==> config.mk <==
export PLATFORM = asap7
export DESIGN_NAME = time_slot_arbiter_flat
export DESIGN_NICKNAME = d
export VERILOG_FILES = /design/src/rtl/time_slot_arbiter_if.sv /design/src/rtl/time_slot_arbiter.sv /design/src/flat_wrapper.sv
export SDC_FILE = /design/constraint.sdc
export NUM_CORES = 1
export LEC_CHECK = 0
export CAP_MARGIN = 20
export CORE_MARGIN = 1
export CORE_UTILIZATION = 25
export CORNER = WC
export DETAILED_ROUTE_END_ITERATION = 10
export DONT_BUFFER_PORTS = 1
export GPL_TIMING_DRIVEN = 0
export PLACE_DENSITY_LB_ADDON = 0.08
export SYNTH_ARGS = -nofsm -noshare
export SYNTH_HDL_FRONTEND = slang
export SYNTH_SLANG_ARGS = --single-unit
export TNS_END_PERCENT = 1
==> constraint.sdc <==
# times in ps, capacitances in fF
create_clock -name clk -period 360 [get_ports clk]
set_clock_uncertainty 5 [all_clocks]
set_input_delay 18 -clock clk [delete_from_list [all_inputs] [get_ports clk]]
set_output_delay 18 -clock clk [all_outputs]
set_load 0.5 [all_outputs]
==> src/rtl/time_slot_arbiter_if.sv <==
// time_slot_arbiter_if: bundle of requester, tick and generator-control signals
// shared between the vending logic and time_slot_arbiter.
// The master modport is the requester/generator side; slave is the arbiter.
// wdog_err exists only when TSA_WDOG_EN is defined.
interface time_slot_arbiter_if #(
  parameter int N_REQ = 3
);
  logic [N_REQ-1:0]   req;
  logic [2*N_REQ-1:0] dur;
  logic [N_REQ-1:0]   cancel;
  logic               half_second;
  logic               second;
  logic               three_seconds;
  logic               five_seconds;
  logic               tg_set;
  logic               tg_en;
  logic [N_REQ-1:0]   grant;
  logic [N_REQ-1:0]   done;
  logic               busy;
`ifdef TSA_WDOG_EN
  logic               wdog_err;

  modport master (
    output req, dur, cancel, half_second, second, three_seconds, five_seconds,
    input  tg_set, tg_en, grant, done, busy, wdog_err
  );
  modport slave (
    input  req, dur, cancel, half_second, second, three_seconds, five_seconds,
    output tg_set, tg_en, grant, done, busy, wdog_err
  );
`else
  modport master (
    output req, dur, cancel, half_second, second, three_seconds, five_seconds,
    input  tg_set, tg_en, grant, done, busy
  );
  modport slave (
    input  req, dur, cancel, half_second, second, three_seconds, five_seconds,
    output tg_set, tg_en, grant, done, busy
  );
`endif
endinterface

==> src/rtl/time_slot_arbiter.sv <==
// time_slot_arbiter: round-robin owner of the shared time generator.
// Sequence per grant: IDLE -> ARM (tg_set pulse) -> CLR (generator settles,
// tick history preloaded) -> RUN (tg_en, wait for rising tick edge) -> DONE
// (one-cycle done to owner) -> IDLE. Cancel or a dropped req aborts to IDLE.
// All outputs are decoded from registered state, so they are glitch-free.
// Optional feature macro: TSA_WDOG_EN adds a RUN-time watchdog (WDOG_CYCLES)
// and the sticky wdog_err output.
module time_slot_arbiter #(
  parameter int N_REQ = 3
`ifdef TSA_WDOG_EN
  ,
  parameter int WDOG_CYCLES = 1024
`endif
) (
  input  logic                 clk,
  input  logic                 rst,
  time_slot_arbiter_if.slave   bus
);

  localparam int OW = $clog2(N_REQ);
  localparam logic [OW:0]   N_L  = (OW+1)'(N_REQ);
  localparam logic [OW-1:0] LAST = OW'(N_REQ - 1);

  typedef enum logic [2:0] {
    IDLE = 3'd0,
    ARM  = 3'd1,
    CLR  = 3'd2,
    RUN  = 3'd3,
    DONE = 3'd4
  } state_t;

  state_t        state_reg, state_next;
  logic [OW-1:0] owner_reg, owner_next;
  logic [OW-1:0] ptr_reg, ptr_next;
  logic [1:0]    dur_reg, dur_next;
  logic          tick_reg, tick_next;

  logic [1:0]    dur_arr [N_REQ];
  logic [OW-1:0] pick;
  logic          found;
  logic [OW:0]   cand;
  logic          sel_tick;
  logic          owner_kill;
  logic          owner_active;
  logic [OW-1:0] owner_inc;

`ifdef TSA_WDOG_EN
  logic [31:0]   cnt_reg, cnt_next;
  logic          wdog_reg, wdog_next;
`endif

  genvar gi;

  // Unpack per-requester duration codes and decode one-hot grant/done.
  generate
    for (gi = 0; gi < N_REQ; gi++) begin : g_req
      assign dur_arr[gi]   = bus.dur[2*gi +: 2];
      assign bus.grant[gi] = owner_active && (owner_reg == OW'(gi));
      assign bus.done[gi]  = (state_reg == DONE) && (owner_reg == OW'(gi));
    end
  endgenerate

  assign owner_active = (state_reg == ARM) || (state_reg == CLR) || (state_reg == RUN);
  assign bus.tg_set   = (state_reg == ARM);
  assign bus.tg_en    = (state_reg == RUN);
  assign bus.busy     = (state_reg != IDLE);
`ifdef TSA_WDOG_EN
  assign bus.wdog_err = wdog_reg;
`endif

  // Dropping req is treated exactly like cancelling.
  assign owner_kill = bus.cancel[owner_reg] | ~bus.req[owner_reg];
  assign owner_inc  = (owner_reg == LAST) ? '0 : owner_reg + 1'b1;

  // Round-robin pick: first requester at or after the pointer, wrapping to 0.
  always_comb begin
    pick  = '0;
    found = 1'b0;
    cand  = '0;
    for (int k = 0; k < N_REQ; k++) begin
      cand = {1'b0, ptr_reg} + (OW+1)'(k);
      if (cand >= N_L) cand = cand - N_L;
      if (!found && bus.req[cand[OW-1:0]]) begin
        found = 1'b1;
        pick  = cand[OW-1:0];
      end
    end
  end

  // Select the tick matching the duration latched at grant time.
  always_comb begin
    sel_tick = bus.half_second;
    case (dur_reg)
      2'd0: sel_tick = bus.half_second;
      2'd1: sel_tick = bus.second;
      2'd2: sel_tick = bus.three_seconds;
      2'd3: sel_tick = bus.five_seconds;
      default: sel_tick = bus.half_second;
    endcase
  end

  // Next-state logic for the sequencer and its bookkeeping registers.
  always_comb begin
    state_next = state_reg;
    owner_next = owner_reg;
    ptr_next   = ptr_reg;
    dur_next   = dur_reg;
    tick_next  = tick_reg;
`ifdef TSA_WDOG_EN
    cnt_next   = cnt_reg;
    wdog_next  = wdog_reg;
`endif
    case (state_reg)
      IDLE: begin
        if (found) begin
          owner_next = pick;
          dur_next   = dur_arr[pick];
          state_next = ARM;
        end
      end
      ARM: begin
        if (owner_kill) begin
          ptr_next   = owner_inc;
          state_next = IDLE;
        end else begin
          state_next = CLR;
        end
      end
      CLR: begin
        if (owner_kill) begin
          ptr_next   = owner_inc;
          state_next = IDLE;
        end else begin
          // Preload history so a tick already high is not seen as an edge.
          tick_next  = sel_tick;
`ifdef TSA_WDOG_EN
          cnt_next   = '0;
`endif
          state_next = RUN;
        end
      end
      RUN: begin
        tick_next = sel_tick;
`ifdef TSA_WDOG_EN
        cnt_next  = cnt_reg + 32'd1;
`endif
        if (owner_kill) begin
          // Cancel beats a coincident tick edge.
          ptr_next   = owner_inc;
          state_next = IDLE;
        end else if (sel_tick && !tick_reg) begin
          state_next = DONE;
        end
`ifdef TSA_WDOG_EN
        else if (cnt_reg == 32'(WDOG_CYCLES - 1)) begin
          wdog_next  = 1'b1;
          state_next = DONE;
        end
`endif
      end
      DONE: begin
        ptr_next   = owner_inc;
        state_next = IDLE;
      end
      default: state_next = IDLE;
    endcase
  end

  // State and bookkeeping registers; reset leaves the generator disabled.
  always_ff @(posedge clk or posedge rst) begin
    if (rst) begin
      state_reg <= IDLE;
      owner_reg <= '0;
      ptr_reg   <= '0;
      dur_reg   <= '0;
      tick_reg  <= 1'b0;
    end else begin
      state_reg <= state_next;
      owner_reg <= owner_next;
      ptr_reg   <= ptr_next;
      dur_reg   <= dur_next;
      tick_reg  <= tick_next;
    end
  end

`ifdef TSA_WDOG_EN
  // Watchdog cycle counter and sticky error flag.
  always_ff @(posedge clk or posedge rst) begin
    if (rst) begin
      cnt_reg  <= '0;
      wdog_reg <= 1'b0;
    end else begin
      cnt_reg  <= cnt_next;
      wdog_reg <= wdog_next;
    end
  end
`endif

endmodule
==> src/flat_wrapper.sv <==
// flat-port wrapper written by rule: the top's interface ports become plain ports
module time_slot_arbiter_flat 
#(
  parameter int N_REQ = 3

)
  (clk, rst, bus_req, bus_dur, bus_cancel, bus_half_second, bus_second, bus_three_seconds, bus_five_seconds, bus_tg_set, bus_tg_en, bus_grant, bus_done, bus_busy);
  time_slot_arbiter_if #(.N_REQ(N_REQ)) bus_i ();
  input  logic clk;
  input  logic rst;
  input wire logic [$bits(bus_i.req)-1:0] bus_req;
  input wire logic [$bits(bus_i.dur)-1:0] bus_dur;
  input wire logic [$bits(bus_i.cancel)-1:0] bus_cancel;
  input wire logic [$bits(bus_i.half_second)-1:0] bus_half_second;
  input wire logic [$bits(bus_i.second)-1:0] bus_second;
  input wire logic [$bits(bus_i.three_seconds)-1:0] bus_three_seconds;
  input wire logic [$bits(bus_i.five_seconds)-1:0] bus_five_seconds;
  output wire logic [$bits(bus_i.tg_set)-1:0] bus_tg_set;
  output wire logic [$bits(bus_i.tg_en)-1:0] bus_tg_en;
  output wire logic [$bits(bus_i.grant)-1:0] bus_grant;
  output wire logic [$bits(bus_i.done)-1:0] bus_done;
  output wire logic [$bits(bus_i.busy)-1:0] bus_busy;
  assign bus_i.req = bus_req;
  assign bus_i.dur = bus_dur;
  assign bus_i.cancel = bus_cancel;
  assign bus_i.half_second = bus_half_second;
  assign bus_i.second = bus_second;
  assign bus_i.three_seconds = bus_three_seconds;
  assign bus_i.five_seconds = bus_five_seconds;
  assign bus_tg_set = bus_i.tg_set;
  assign bus_tg_en = bus_i.tg_en;
  assign bus_grant = bus_i.grant;
  assign bus_done = bus_i.done;
  assign bus_busy = bus_i.busy;
  time_slot_arbiter #(.N_REQ(N_REQ)) u_core (.clk(clk), .rst(rst), .bus(bus_i));
endmodule
==> asap7_excerpts/config.mk <==
# From asap7/config.mk (excerpt)
# A value set with ?= is a default, which the design's own settings replace.
export DONT_USE_CELLS          = *x1p*_ASAP7* *xp*_ASAP7*
export DONT_USE_CELLS          += SDF* ICG*
export MIN_ROUTING_LAYER       ?= M2
export MIN_CLK_ROUTING_LAYER   ?= M4
export MAX_ROUTING_LAYER       ?= M7
==> asap7_excerpts/tech.lef <==
# From asap7/lef/asap7_tech_1x_201209.lef (excerpt)
LAYER M2
  TYPE ROUTING ;
  DIRECTION HORIZONTAL ;
  WIDTH 0.018 ;
  PITCH 0.045 0.036 ;
END M2
LAYER M3
  TYPE ROUTING ;
  DIRECTION VERTICAL ;
  PITCH 0.036 ;
  WIDTH 0.018 ;
END M3
LAYER M4
  TYPE ROUTING ;
  DIRECTION HORIZONTAL ;
  PITCH 0.048 ;
  WIDTH 0.024 ;
END M4
LAYER M5
  TYPE ROUTING ;
  DIRECTION VERTICAL ;
  PITCH 0.048 ;
  WIDTH 0.024 ;
END M5
LAYER M6
  TYPE ROUTING ;
  DIRECTION HORIZONTAL ;
  PITCH 0.064 ;
  WIDTH 0.032 ;
END M6
LAYER M7
  TYPE ROUTING ;
  DIRECTION VERTICAL ;
  PITCH 0.064 ;
  WIDTH 0.032 ;
  TYPE ROUTING ;
  DIRECTION VERTICAL ;
END M7
# From asap7/lef/asap7sc7p5t_28_R_1x_220121a.lef (excerpt)
SITE asap7sc7p5t
  CLASS CORE ;
  SIZE 0.054 BY 0.270 ;
END asap7sc7p5t
==> asap7_excerpts/setRC.tcl <==
# From asap7/setRC.tcl (excerpt)
# Resistance in kohm and capacitance in fF, per um of wire. Final timing uses extracted values instead.
set_layer_rc -layer M2 -resistance 4.62311E-02 -capacitance 1.84542E-01
set_layer_rc -layer M3 -resistance 3.63251E-02 -capacitance 1.53955E-01
set_layer_rc -layer M4 -resistance 2.03083E-02 -capacitance 1.89434E-01
set_layer_rc -layer M5 -resistance 1.93005E-02 -capacitance 1.71593E-01
set_layer_rc -layer M6 -resistance 1.18619E-02 -capacitance 1.76146E-01
set_layer_rc -layer M7 -resistance 1.25311E-02 -capacitance 1.47030E-01
set_wire_rc -signal -resistance 3.23151E-02 -capacitance 1.73323E-01
set_wire_rc -clock -resistance 5.13971E-02 -capacitance 1.44549E-01
==> asap7_excerpts/cells.lib <==
/* An excerpt, not the whole library; the values are those that the flow read. Cells: for some kinds
   of gate, the type with the most total area after synthesis of run 1. It also covers part of the
   worst setup path after layout of run 1. Some of that path's arcs have their delay table, with
   only the index points near the path's slews and loads. Where several tables fit an arc's edges,
   the slowest sets its delay; tables that set no delay on this path are left out. The other tables
   are samples, cut to their first index points. All files have the units and conditions of the
   first. Other cells, attributes and tables are omitted. */
/* asap7/lib/NLDM/asap7sc7p5t_INVBUF_RVT_SS_nldm_220122.lib.gz */
library (asap7sc7p5t_INVBUF_RVT_SS_nldm_211120) {
  delay_model : table_lookup;
  capacitive_load_unit (1,ff);
  leakage_power_unit : "1pW";
  time_unit : "1ps";
  voltage_unit : "1V";
  nom_temperature : 100;
  nom_voltage : 0.63;
  operating_conditions (PVT_0P63V_100C) {
    process : 1;
    temperature : 100;
    voltage : 0.63;
  }
  lu_table_template (delay_template_7x7_x1) {
    variable_1 : input_net_transition;
    variable_2 : total_output_net_capacitance;
  }
  cell (INVx1_ASAP7_75t_R) {
    area : 0.04374;
    leakage_power () {
      value : 707.158;
    }
    pin (Y) {
      direction : output;
      function : "!A";
      max_capacitance : 46.08;
    }
    pin (A) {
      direction : input;
      capacitance : 0.578766;
      rise_capacitance : 0.578766;
      fall_capacitance : 0.578112;
    }
  }
  cell (INVx2_ASAP7_75t_R) {
    area : 0.05832;
    pin (Y) {
      direction : output;
      function : "!A";
      max_capacitance : 92.16;
      timing () {
        related_pin : "A";
        timing_sense : negative_unate;
        timing_type : combinational;
        cell_fall (delay_template_7x7_x1) {
          index_1 ("80, 160, 320");
          index_2 ("1.44, 2.88, 5.76");
          values ( \
            "23.0666, 31.2309, 43.3065", \
            "31.041, 42.288, 59.2652", \
            "41.5641, 57.5085, 81.2322" \
          );
        }
      }
    }
    pin (A) {
      direction : input;
      capacitance : 1.10936;
      rise_capacitance : 1.10936;
      fall_capacitance : 1.10765;
    }
  }
}
/* asap7/lib/NLDM/asap7sc7p5t_OA_RVT_SS_nldm_211120.lib.gz */
library (asap7sc7p5t_OA_RVT_SS_nldm_211120) {
  lu_table_template (delay_template_7x7_x1) {
    variable_1 : input_net_transition;
    variable_2 : total_output_net_capacitance;
  }
  cell (OA211x2_ASAP7_75t_R) {
    area : 0.11664;
    leakage_power () {
      value : 2244.72;
    }
    pin (Y) {
      direction : output;
      function : "(A1 * B * C) + (A2 * B * C)";
      max_capacitance : 92.16;
      timing () {
        related_pin : "B";
        timing_sense : positive_unate;
        timing_type : combinational;
        when : "(A1 * !A2 * C)";
        cell_rise (delay_template_7x7_x1) {
          index_1 ("40, 80");
          index_2 ("1.44, 2.88");
          values ( \
            "48.0849, 54.5806", \
            "56.939, 63.5229" \
          );
        }
      }
    }
    pin (A1) {
      direction : input;
      capacitance : 0.452518;
      rise_capacitance : 0.450054;
      fall_capacitance : 0.452518;
    }
    pin (A2) {
      direction : input;
      capacitance : 0.481403;
      rise_capacitance : 0.481403;
      fall_capacitance : 0.480953;
    }
    pin (B) {
      direction : input;
      capacitance : 0.364942;
      rise_capacitance : 0.364942;
      fall_capacitance : 0.359935;
    }
    pin (C) {
      direction : input;
      capacitance : 0.375156;
      rise_capacitance : 0.375156;
      fall_capacitance : 0.368269;
    }
  }
}
/* asap7/lib/NLDM/asap7sc7p5t_SEQ_RVT_SS_nldm_220123.lib */
library (asap7sc7p5t_SEQ_RVT_SS_nldm_220123) {
  power_lut_template (passive_power_template_7x1) {
    variable_1 : input_transition_time;
  }
  cell (DFFASRHQNx1_ASAP7_75t_R) {
    area : 0.37908;
    leakage_power () {
      value : 4004.39;
    }
    pin (QN) {
      direction : output;
      function : "IQN";
      max_capacitance : 46.08;
    }
    pin (CLK) {
      direction : input;
      capacitance : 0.433982;
      rise_capacitance : 0.433982;
      fall_capacitance : 0.433396;
      internal_power () {
        when : "(!D * !RESETN * !SETN * !QN)";
        rise_power (passive_power_template_7x1) {
          index_1 ("5, 10, 20");
          values ( \
            "0.212268, 0.210696, 0.208206" \
          );
        }
      }
    }
    pin (D) {
      direction : input;
      capacitance : 0.527811;
      rise_capacitance : 0.527811;
      fall_capacitance : 0.521693;
    }
    pin (RESETN) {
      direction : input;
      capacitance : 0.704025;
      rise_capacitance : 0.704025;
      fall_capacitance : 0.701066;
    }
    pin (SETN) {
      direction : input;
      capacitance : 1.02641;
      rise_capacitance : 1.02641;
      fall_capacitance : 1.0259;
    }
    ff (IQN,IQNN) {
      clear : "!SETN";
      clocked_on : "CLK";
      next_state : "!D";
      preset : "!RESETN";
    }
  }
}
/* asap7/lib/NLDM/asap7sc7p5t_SIMPLE_RVT_SS_nldm_211120.lib.gz */
library (asap7sc7p5t_SIMPLE_RVT_SS_nldm_211120) {
  lu_table_template (delay_template_7x7_x1) {
    variable_1 : input_net_transition;
    variable_2 : total_output_net_capacitance;
  }
  cell (NAND2x1_ASAP7_75t_R) {
    area : 0.08748;
    leakage_power () {
      value : 1019.9;
    }
    pin (Y) {
      direction : output;
      function : "(!A) + (!B)";
      max_capacitance : 46.08;
    }
    pin (A) {
      direction : input;
      capacitance : 0.924899;
      rise_capacitance : 0.924899;
      fall_capacitance : 0.89242;
    }
    pin (B) {
      direction : input;
      capacitance : 0.924444;
      rise_capacitance : 0.924352;
      fall_capacitance : 0.924444;
    }
  }
  cell (NAND3x2_ASAP7_75t_R) {
    area : 0.2916;
    pin (Y) {
      direction : output;
      function : "(!A) + (!B) + (!C)";
      max_capacitance : 92.16;
      timing () {
        related_pin : "C";
        timing_sense : negative_unate;
        timing_type : combinational;
        cell_rise (delay_template_7x7_x1) {
          index_1 ("20, 40");
          index_2 ("1.44, 2.88, 5.76");
          values ( \
            "25.965, 31.021, 40.5525", \
            "33.4633, 38.3905, 48.002" \
          );
        }
      }
    }
    pin (A) {
      direction : input;
      capacitance : 2.46724;
      rise_capacitance : 2.46419;
      fall_capacitance : 2.46724;
    }
    pin (B) {
      direction : input;
      capacitance : 2.40927;
      rise_capacitance : 2.40927;
      fall_capacitance : 2.32231;
    }
    pin (C) {
      direction : input;
      capacitance : 2.20627;
      rise_capacitance : 2.20627;
      fall_capacitance : 2.10353;
    }
  }
  cell (OR4x1_ASAP7_75t_R) {
    area : 0.10206;
    pin (Y) {
      direction : output;
      function : "(A) + (B) + (C) + (D)";
      max_capacitance : 46.08;
      timing () {
        related_pin : "B";
        timing_sense : positive_unate;
        timing_type : combinational;
        cell_fall (delay_template_7x7_x1) {
          index_1 ("10, 20, 40");
          index_2 ("1.44, 2.88");
          values ( \
            "60.7786, 70.8689", \
            "62.5703, 72.6589", \
            "66.5584, 76.6712" \
          );
        }
      }
    }
    pin (A) {
      direction : input;
      capacitance : 0.553988;
      rise_capacitance : 0.553988;
      fall_capacitance : 0.55117;
    }
    pin (B) {
      direction : input;
      capacitance : 0.50988;
      rise_capacitance : 0.503481;
      fall_capacitance : 0.50988;
    }
    pin (C) {
      direction : input;
      capacitance : 0.505853;
      rise_capacitance : 0.497947;
      fall_capacitance : 0.505853;
    }
    pin (D) {
      direction : input;
      capacitance : 0.524946;
      rise_capacitance : 0.515291;
      fall_capacitance : 0.524946;
    }
  }
}
# == Word-level counts from Yosys, hierarchy flattened ==
# Cells that the tools add are included.
# word_totals
regBits,10
mem_bits_rw,0
word_cells,94
latchBits,0
in_bits,18
romBits,0
n_memories,0
output_inout_bits,9
# classes
eq_ne,13
reduce_logical,25
n_shift,0
addsub,6
mux,34
n_div,0
n_bitwise,3
n_lt_le_gt_ge,8
n_mul,0
# op_table
op,n
2-to-1 mux 2 bit,12
"less-than comparator 2 x 3 -> 1 bit, second input constant",4
case mux 3 bit (4 select lines),1
binary-select mux 1 bit (select 2 bit),5
logical AND 1 bit,9
2-to-1 mux 1 bit,9
2-to-1 mux 3 bit,3
AND reduction 2 bit,4
"equality test 2 bit, second input constant",3
"equality test 3 x 2 -> 1 bit, second input constant",2
">= comparator 3 x 2 -> 1 bit, second input constant",2
"subtractor 2 bit, second input constant",3
binary-select mux 2 bit (select 2 bit),1
"equality test 2 x 1 -> 1 bit, second input constant",2
zero test 2 bit,2
"!= test 2 x 1 -> 1 bit, second input constant",2
case mux 1 bit (4 select lines),1
case mux 2 bit (2 select lines),1
nonzero test 2 bit,2
"adder 2 x 1 -> 3 bit, second input constant",1
"adder 2 x 2 -> 3 bit, second input constant",1
"equality test 3 x 1 -> 1 bit, second input constant",1
"equality test 3 bit, second input constant",1
">= comparator 3 bit, second input constant",1
13 further kinds,16

# == Logic depth before layout (Yosys ltp) ==
# Gate-level depths: netlist of run 1.
# logic_depth
word_depth,15
mapped_depth,6
mapped_depth_nobuf,5

# == Worst setup path after synthesis of run 1 ==
# OpenSTA, ideal clock, no wires.
# synth_path
path_kind,register -> register
from,register u_core.owner_reg[0]
to,register u_core.state_reg[1]
path_stages_with_launch,6
arrival_ps,321.6
synth_period_minus_slack_ps,359.1
n_path_buf,1
setup_time_ps,32.5
setup_slack_ps,0.9
required_ps,322.5
path_cell_list,DFFASRHQNx1 NAND2x1 OR3x2 NAND3x2 OA211x2 BUFx6f
# synth_between
elab_chain_cells,6
word_cells_on_any_way,12
cone_classes,1 x eq/ne; 8 x mux; 2 x bitwise; 1 x reduce/logical
# synth_lines
element,line_no,rtl
start: declaration,time_slot_arbiter.sv:33,"logic [OW-1:0] owner_reg, owner_next;"
start signal: assignment,time_slot_arbiter.sv:179,owner_reg <= owner_next;
binary-select mux 1 bit (select 2 bit),time_slot_arbiter.sv:72,assign owner_kill = bus.cancel[owner_reg] | ~bus.req[owner_reg];
2-to-1 mux 1 bit (not written as such),time_slot_arbiter.sv:72,
inverter 1 bit,time_slot_arbiter.sv:72,
bitwise OR 1 bit (*),time_slot_arbiter.sv:72,
"2-to-1 mux 3 bit, or another cell as far along",time_slot_arbiter.sv:147,if (owner_kill) begin
case mux 3 bit (4 select lines) / AND reduction 2 bit (equally long branches),n/a,
end signal: assignment,time_slot_arbiter.sv:178,state_reg <= state_next;
end: declaration,time_slot_arbiter.sv:32,"state_t state_reg, state_next;"
# Mark *: on every way between the ends. The rest lies on a longest branch, timed or not. The select of a mux whose other input is x is not followed.
# A chain may end at the register's enable or synchronous reset.

# == Worst setup path in the final report of run 1 ==
# layout_path
from,register u_core.owner_reg[1]
to,register u_core.state_reg[1]
# Same word-level chain as after synthesis.

# == Use of the excerpt's cells after synthesis of run 1 ==
# synth_cell_usage
lib_cell,n,area_um2
DFFASRHQNx1,10,3.791
OA211x2,8,0.933
NAND2x1,8,0.700
INVx1,15,0.656
NAND3x2,1,0.292
OR4x1,2,0.204
INVx2,1,0.058
other types (20),45,4.666
total,90,11.300

# == Cell delays on the worst setup path of the routed design of run 1 ==
# With extracted wires. A load is pins plus wire; the timer also models wire resistance, so a delay can differ from the table's value at that load.
# layout_path_start
path_kind,register -> register
launch_clk_at_ps,55.8
# layout_path_arcs
lib_cell,pins,edge_in_out,wire_delay_in_ps,input_transition_ps,load_fF,cell_delay_ps
DFFASRHQNx1,CLK -> QN,rise -> rise,0.0,26.4,4.57,117.5
INVx2,A -> Y,rise -> fall,0.6,88.6,1.19,22.4
OR4x1,B -> Y,fall -> fall,0.1,24.2,2.23,68.9
NAND3x2,C -> Y,fall -> rise,0.2,39.7,5.65,47.2
OA211x2,B -> Y,rise -> rise,1.0,62.1,1.17,51.7
BUFx6f,A -> Y,rise -> rise,0.1,21.5,0.55,23.6
# layout_path_end
arrival_ps,389.1
required_ps,383.4
setup_slack_ps,-5.7

==> flow_metrics.py, run 1 <==
metrics = {
    "clock_tree": {
        "cts.sinks": 10,
        "cts_made_buffers": 3,
        "cts_tree": "built",
        "max-clock-path-buffers": 2,
        "clk_latency_ps": 56,
        "htree_levels": 1,
        "clkTransAtPathRegs_ps": 27,
        "root_buffer": "BUFx2",
    },
    "yosys": {
        "syn_avg_cell_area_um2": 0.126,
        "synth_cell_types": 27,
        "synthCells": 90,
        "synthFlopType": "DFFASRHQNx1",
        "ys_seq_area_share_pct": 33.5,
        "synth_area_um2": 11.3,
        "ys_warn_count": 1,
        "synth_area_leaders": "DFFASRHQNx1 34%, OA211x2 8.3%, NAND2x1 6.2%, INVx1 5.8%, AND2x2 4.6%",
        "synth_top_area_share_pct": 33.5,
        "ys_seq_elements": 10,
        "async_flop_share_pct": 100,
        "synth_top_cell_by_area": "DFFASRHQNx1",
    },
    "route": {
        "detail-route-antenna-nets": 0,
        "drc_errors": 0,
        "drt-pass1-iter-count": 2,
        "wire_per_inst_um": 1.48,
        "num_vias": 887,
        "m2_length_um": 96,
        "via_per_inst": 5.38,
        "drt_wl_total_um": 244,
        "route.m3.wl_um": 113,
        "route.m4.wl_um": 15,
        "drt_first_iter_violations": 4,
    },
    "global_route": {
        "use_m2_pct": 8.31,
        "grt_most_used_layer": "M2",
        "grt_max_degree": 11,
        "groute.usage.overall_pct": 4.28,
        "grt_pass1_wl_um": 409,
        "gr-usage-m3_pct": 8.29,
        "grt_pass1_vias": 905,
        "groute.layer.m4.usage_pct": 1.82,
        "gr-total-overflow": 0,
    },
    "final_layout": {
        "multi_input_area_um2": 6.50,
        "area_delta_synth_final_pct": 28.8,
        "seqCellArea_um2": 3.79,
        "final_layout_size_suffix_gt1_share_pct": 38.5,
        "nets": 137,
        "antennaDiodeCount": 0,
        "largest_reg_flops": 3,
        "fillCellCount": 238,
        "fin_util_pct": 33.5,
    },
    "critical_path": {
        "cp_max_fo": 8,
        "critPathRequiredTime_ps": 383,
        "arrival_ps": 389,
        "crit_type": "register to register",
        "end_kind": "register",
        "start_kind": "register",
    },
    "floorplanning": {
        "coreArea_um2": 43.4,
        "boundaryPins": 27,
        "dieArea_um2": 76.1,
        "rows": 24,
        "die_w_um": 8.72,
        "dieHeight_um": 8.72,
        "initial_utilization_pct": 26.0,
    },
    "place": {
        "place_ws_ps": -25.3,
        "place_hpwl_um": 201,
        "portBuffers": 0,
        "gp_congestion": 0.477,
    },
    "timing": {
        "finalCritPeriodShare_pct": 102,
        "setup_violations": 4,
        "min_period_ps": 366,
        "tightest_slew_ps": 91.0,
        "fmax_mhz": 2730,
        "drv_slew": 0,
        "fin_setup_tns_ps": -13.4,
        "hold_violations": 0,
        "setup_ws_ps": -5.70,
        "slew_headroom_pct": 71.6,
        "rsz0062_at_grt": "yes",
    },
    "pwr": {
        "pwr-share-seq_pct": 31.0,
        "internal-power_uw": 103,
        "switchingPower_uw": 75.1,
        "leakage_nw": 132,
        "finalPower_uw": 178,
        "power_frac_clock_pct": 8.1,
        "combPwrFrac_pct": 60.9,
        "p_per_area_nw_per_um2": 12200,
        "swShare_pct": 42.2,
        "ir_drop_mv": 1.73,
    },
    "job": {
        "maxCapViolations": 0,
    },
    "worst_hold_path": {
        "worstHoldPathType": "input pin to register",
    },
    "run_status": {
        "status": "finished, violations left",
        "violations": "negative setup slack",
    },
}
## per-layer routing
metal / part of all wire [%] / up-vias
M1: - / 355
M2: 39 / 477
M3: 46 / 37
M4: 6.1 / 18
M5: 7.4 / 0
M6: 0 / 0
M7: 0 / -
## cell type report
| class | instances | area share [%] |
|---|---|---|
| plain buffers | 3 | 2.61 |
| clock buffers | 3 | 1.50 |
| inverters | 16 | 5.01 |
| multi-input cells | 60 | 44.7 |
| flip-flops and latches | 10 | 26.1 |
| well taps | 48 | 9.62 |
| tie cells | 10 | 3.01 |
| repair buffers | 15 | 7.52 |
## stage by stage
stage          instance area [um^2]  hold WS, ps  std cells
2_1_floorplan                  11.7         17.6         99
3_3_place_gp                   13.1         25.1        147
3_5_place_dp                   13.1         25.2        147
4_1_cts                        14.5         7.60        165
5_1_grt                        14.6         4.88        165
6_report                       14.6         8.59        165
## repair_timing
action / 4_1_cts / 5_1_grt
endpoints found under the setup margin: 8 / 6
hold buffers: 11 / 0
setup buffers: 4 / 0
hold endpoints to repair: 14 / 0
gates cloned: 0 / 0
pin swaps: 3 / 2
resized for setup: 3 / 1
## cell usage in the layout (no fill, tap or decap)
cell type / instances
OA211x2: 8
INVx2: 2
AOI22x1: 1
INVx1: 14
AOI221x1: 1
BUFx2: 18
AO32x1: 1
OAI22x1: 2
AND4x1: 1
OA21x2: 1
OR2x2: 1
AO221x1: 2
OR4x1: 2
NAND3x2: 1
AND2x2: 5
BUFx6f: 2
TIEHIx1: 10
OAI21x1: 4
OR3x1: 3
AO21x2: 3
AOI21x1: 1
NAND2x2: 1
NOR2x1: 5
OR3x2: 1
AND2x4: 1
AND3x1: 5
DFFASRHQNx1: 10
NAND2x1: 7
BUFx3: 1
AO21x1: 3
## worst paths after layout
path	slack, ps	cells after the start	endpoint	from
worst max-delay path	-6	5	u_core.state_reg[1]	u_core.owner_reg[1]
worst min-delay path	9	3	u_core.state_reg[2]	bus_cancel[2]
worst max register to register	-6	5	u_core.state_reg[1]	u_core.owner_reg[1]
worst min register to register	83	1	u_core.dur_reg[0]	u_core.dur_reg[0]
max in group asynchronous	306	4	u_core.owner_reg[1]	rst
min in group asynchronous	18	4	u_core.state_reg[2]	rst
## worst max-delay path, cell delays in order (launching register included)
cell and delay (ps):
DFFASRHQNx1 118, INVx2 22, OR4x1 69, NAND3x2 47, OA211x2 52, BUFx6f 24
## cells in the mapped netlist, types with 2 or more instances
cell type / count
INVx1: 15
DFFASRHQNx1: 10
NAND2x1: 8
OA211x2: 8
AND2x2: 6
AND3x1: 5
NOR2x1: 5
AO21x1: 4
OAI21x1: 4
OR3x1: 3
AO21x2: 2
AO221x1: 2
BUFx6f: 2
OAI22x1: 2
OR4x1: 2
## power groups by stage
stage	Clock [mW]	Combinational, mW	Sequential (mW)
2_1_floorplan	0	0.0873	0.0531
5_1_grt	0.0163	0.115	0.0564
4_1_cts	0.0151	0.108	0.0552
3_3_place_gp	0	0.0960	0.0556
6_report	0.0145	0.108	0.0551
3_5_place_dp	0	0.0967	0.0555
## logic make-up after synthesis
family	Yosys count	share of synthesized area [%]
simple gates	33	27.9
compound gates	27	28.5
buf+inv	19	9.68
flops	10	33.5
other cells	1	0.387
(Power assumes the default switching activity.)
==> run 2: changes to the inputs <==
--- a/config.mk
+++ b/config.mk
@@ -6,6 +6,7 @@
 export NUM_CORES = 1
 export LEC_CHECK = 0
 export CAP_MARGIN = 20
+export CORE_ASPECT_RATIO = 0.75
 export CORE_MARGIN = 1
 export CORE_UTILIZATION = 25
 export CORNER = WC
==> flow_metrics.py, run 2 (same netlist as run 1, synthesis figures left out) <==
metrics = {
    "timing": {
        "slew_headroom_pct": 71.1,
        "hold_violations": 0,
        "finalCritPeriodShare_pct": 103,
        "setup_violations": 4,
        "rsz0062_at_grt": "yes",
        "drv_slew": 0,
        "fmax_mhz": 2700,
        "setup_ws_ps": -10.3,
        "hold_ws_ps": 4.77,
        "min_period_ps": 370,
        "tightest_slew_ps": 92.6,
    },
    "critical_path": {
        "start_kind": "register",
        "crit_type": "register to register",
        "cp_max_fo": 8,
        "r2r_slack_ps": -10,
        "cp_slowest_cell": "DFFASRHQNx1",
        "end_kind": "register",
        "timing.rr.start": "u_core.owner_reg[0]",
        "path_delay_family": "flip-flops",
        "path_depth": 5,
        "critPathRequiredTime_ps": 385,
        "cp.buffers_inverters": 2,
        "worstPathCellList": "INVx1 -> OR4x1 -> NAND3x2 -> OA211x2 -> BUFx6f",
        "slowest_delay_ps": 118,
        "reg2reg_to": "u_core.state_reg[1]",
        "endpoint": "u_core.state_reg[1]",
        "startpoint": "u_core.owner_reg[0]",
        "rr_worst_depth": 5,
        "arrival_ps": 395,
    },
    "global_route": {
        "gr-total-overflow": 0,
        "grt_max_degree": 11,
        "grt_most_used_layer": "M2",
        "groute.layer.m4.usage_pct": 2.19,
        "gr-usage-m3_pct": 7.08,
        "grt_pass1_vias": 864,
        "use_m2_pct": 9.43,
        "grt_pass1_wl_um": 389,
        "groute.usage.overall_pct": 4.12,
    },
    "place": {
        "place_ws_ps": -23.2,
        "gp_congestion": 0.484,
        "placed_area_um2": 12.9,
        "portBuffers": 0,
        "place_hpwl_um": 198,
    },
    "clock_tree": {
        "cts.sinks": 10,
        "clkTransAtPathRegs_ps": 29,
        "cts_made_buffers": 3,
        "htree_levels": 1,
        "max-clock-path-buffers": 2,
        "clk_latency_ps": 57,
        "cts_tree": "built",
        "root_buffer": "BUFx2",
    },
    "pwr": {
        "combPwrFrac_pct": 60.6,
        "pwr-share-seq_pct": 30.9,
        "p_per_area_nw_per_um2": 12200,
        "power_frac_clock_pct": 8.6,
        "ir_drop_mv": 2.70,
        "internal-power_uw": 99.6,
        "switchingPower_uw": 74.0,
        "swShare_pct": 42.6,
        "finalPower_uw": 174,
        "leakage_nw": 130,
    },
    "route": {
        "drt-pass1-iter-count": 3,
        "drt_wl_total_um": 242,
        "route.m3.wl_um": 102,
        "route.m4.wl_um": 20,
        "num_vias": 922,
        "drc_errors": 0,
        "wire_per_inst_um": 1.53,
        "drt_first_iter_violations": 8,
        "via_per_inst": 5.84,
        "m2_length_um": 104,
        "detail-route-antenna-nets": 0,
    },
    "final_layout": {
        "multi_input_area_um2": 6.44,
        "final_common_cell": "BUFx2",
        "final_layout_size_suffix_gt1_share_pct": 37.1,
        "largest_reg_flops": 3,
        "post-route-cell-area_um2": 14.2,
        "antennaDiodeCount": 0,
        "area_delta_synth_final_pct": 26.1,
        "fillCellCount": 242,
        "nets": 136,
        "seqCellArea_um2": 3.79,
        "final_cell_mix": "16 x BUFx2, 15 x INVx1, 10 x DFFASRHQNx1, 10 x TIEHIx1, 8 x OA211x2",
    },
    "floorplanning": {
        "dieArea_um2": 76.4,
        "rows": 21,
        "dieHeight_um": 7.82,
        "initial_utilization_pct": 25.8,
        "coreArea_um2": 43.8,
        "boundaryPins": 27,
        "die_w_um": 9.76,
    },
    "worst_hold_path": {
        "worstHoldPathType": "input pin to register",
    },
    "run_status": {
        "violations": "negative setup slack",
        "status": "finished, violations left",
    },
    "job": {
        "maxCapViolations": 0,
    },
}
[run 2: changes by cell type in the layout (fill, tap and decap cells not counted), sizes merged]
cell,before,now
BUF,21,20
[run 2: layout make-up]
type	instances	area share, %
tap	42	8.60
multi-input combinational	60	45.2
tie	10	3.07
clock buffer	3	1.54
buffer	3	2.66
timing repair buffer	14	7.27
sequential	10	26.6
inverter	16	5.02
[run 2: worst min path at each step]
| stage | endpoint | from | cells past startpoint | slack, ps |
|---|---|---|---|---|
| 2_1_floorplan | u_core.dur_reg[0] | rst | 1 | 18 |
| 3_3_place_gp | u_core.dur_reg[0] | bus_dur[4] | 2 | 25 |
| 3_5_place_dp | u_core.dur_reg[0] | bus_dur[4] | 2 | 25 |
| 4_1_cts | u_core.state_reg[2] | bus_cancel[0] | 3 | 5 |
| 5_1_grt | u_core.state_reg[2] | bus_cancel[0] | 3 | 5 |
| 6_report | u_core.state_reg[2] | bus_cancel[0] | 3 | 5 |
[run 2: timing repair]
action	CTS	global route
pin swaps	0	5
hold buffers	10	0
setup endpoints to repair	8	8
setup buffers	2	2
endpoints found under the hold margin	13	0
resized for setup	2	0
[run 2: power groups by stage]
stage	Combinational, mW	Clock, mW	Sequential, mW
finish	0.105	0.0149	0.0536
global route	0.112	0.0164	0.0548
detailed placement	0.0966	0	0.0554
floorplan	0.0873	0	0.0531
global placement	0.0963	0	0.0553
CTS	0.104	0.0153	0.0537
[run 2: through the flow]
stage | cells | util [%] | TNS (ps)
after CTS | 156 | 32.2 | -30.7
after detailed placement | 141 | 29.5 | -116
after floorplan | 99 | - | 0
after global placement | 141 | 29.5 | -114
after global routing | 158 | 32.5 | -73.4
final | 158 | 32.5 | -31.0
[run 2: tightest hold or removal path: stages]
cell     delay, ps
OR3x2           22
NAND3x2         22
AND4x1          29
[run 2: layer usage]
| layer | share of wire [%] | up-vias |
|---|---|---|
| M3 | 42 | 40 |
| M4 | 8.3 | 15 |
| M5 | 6.2 | 0 |
| M1 | - | 354 |
| M6 | 0 | 0 |
| M2 | 43 | 513 |
| M7 | 0 | - |
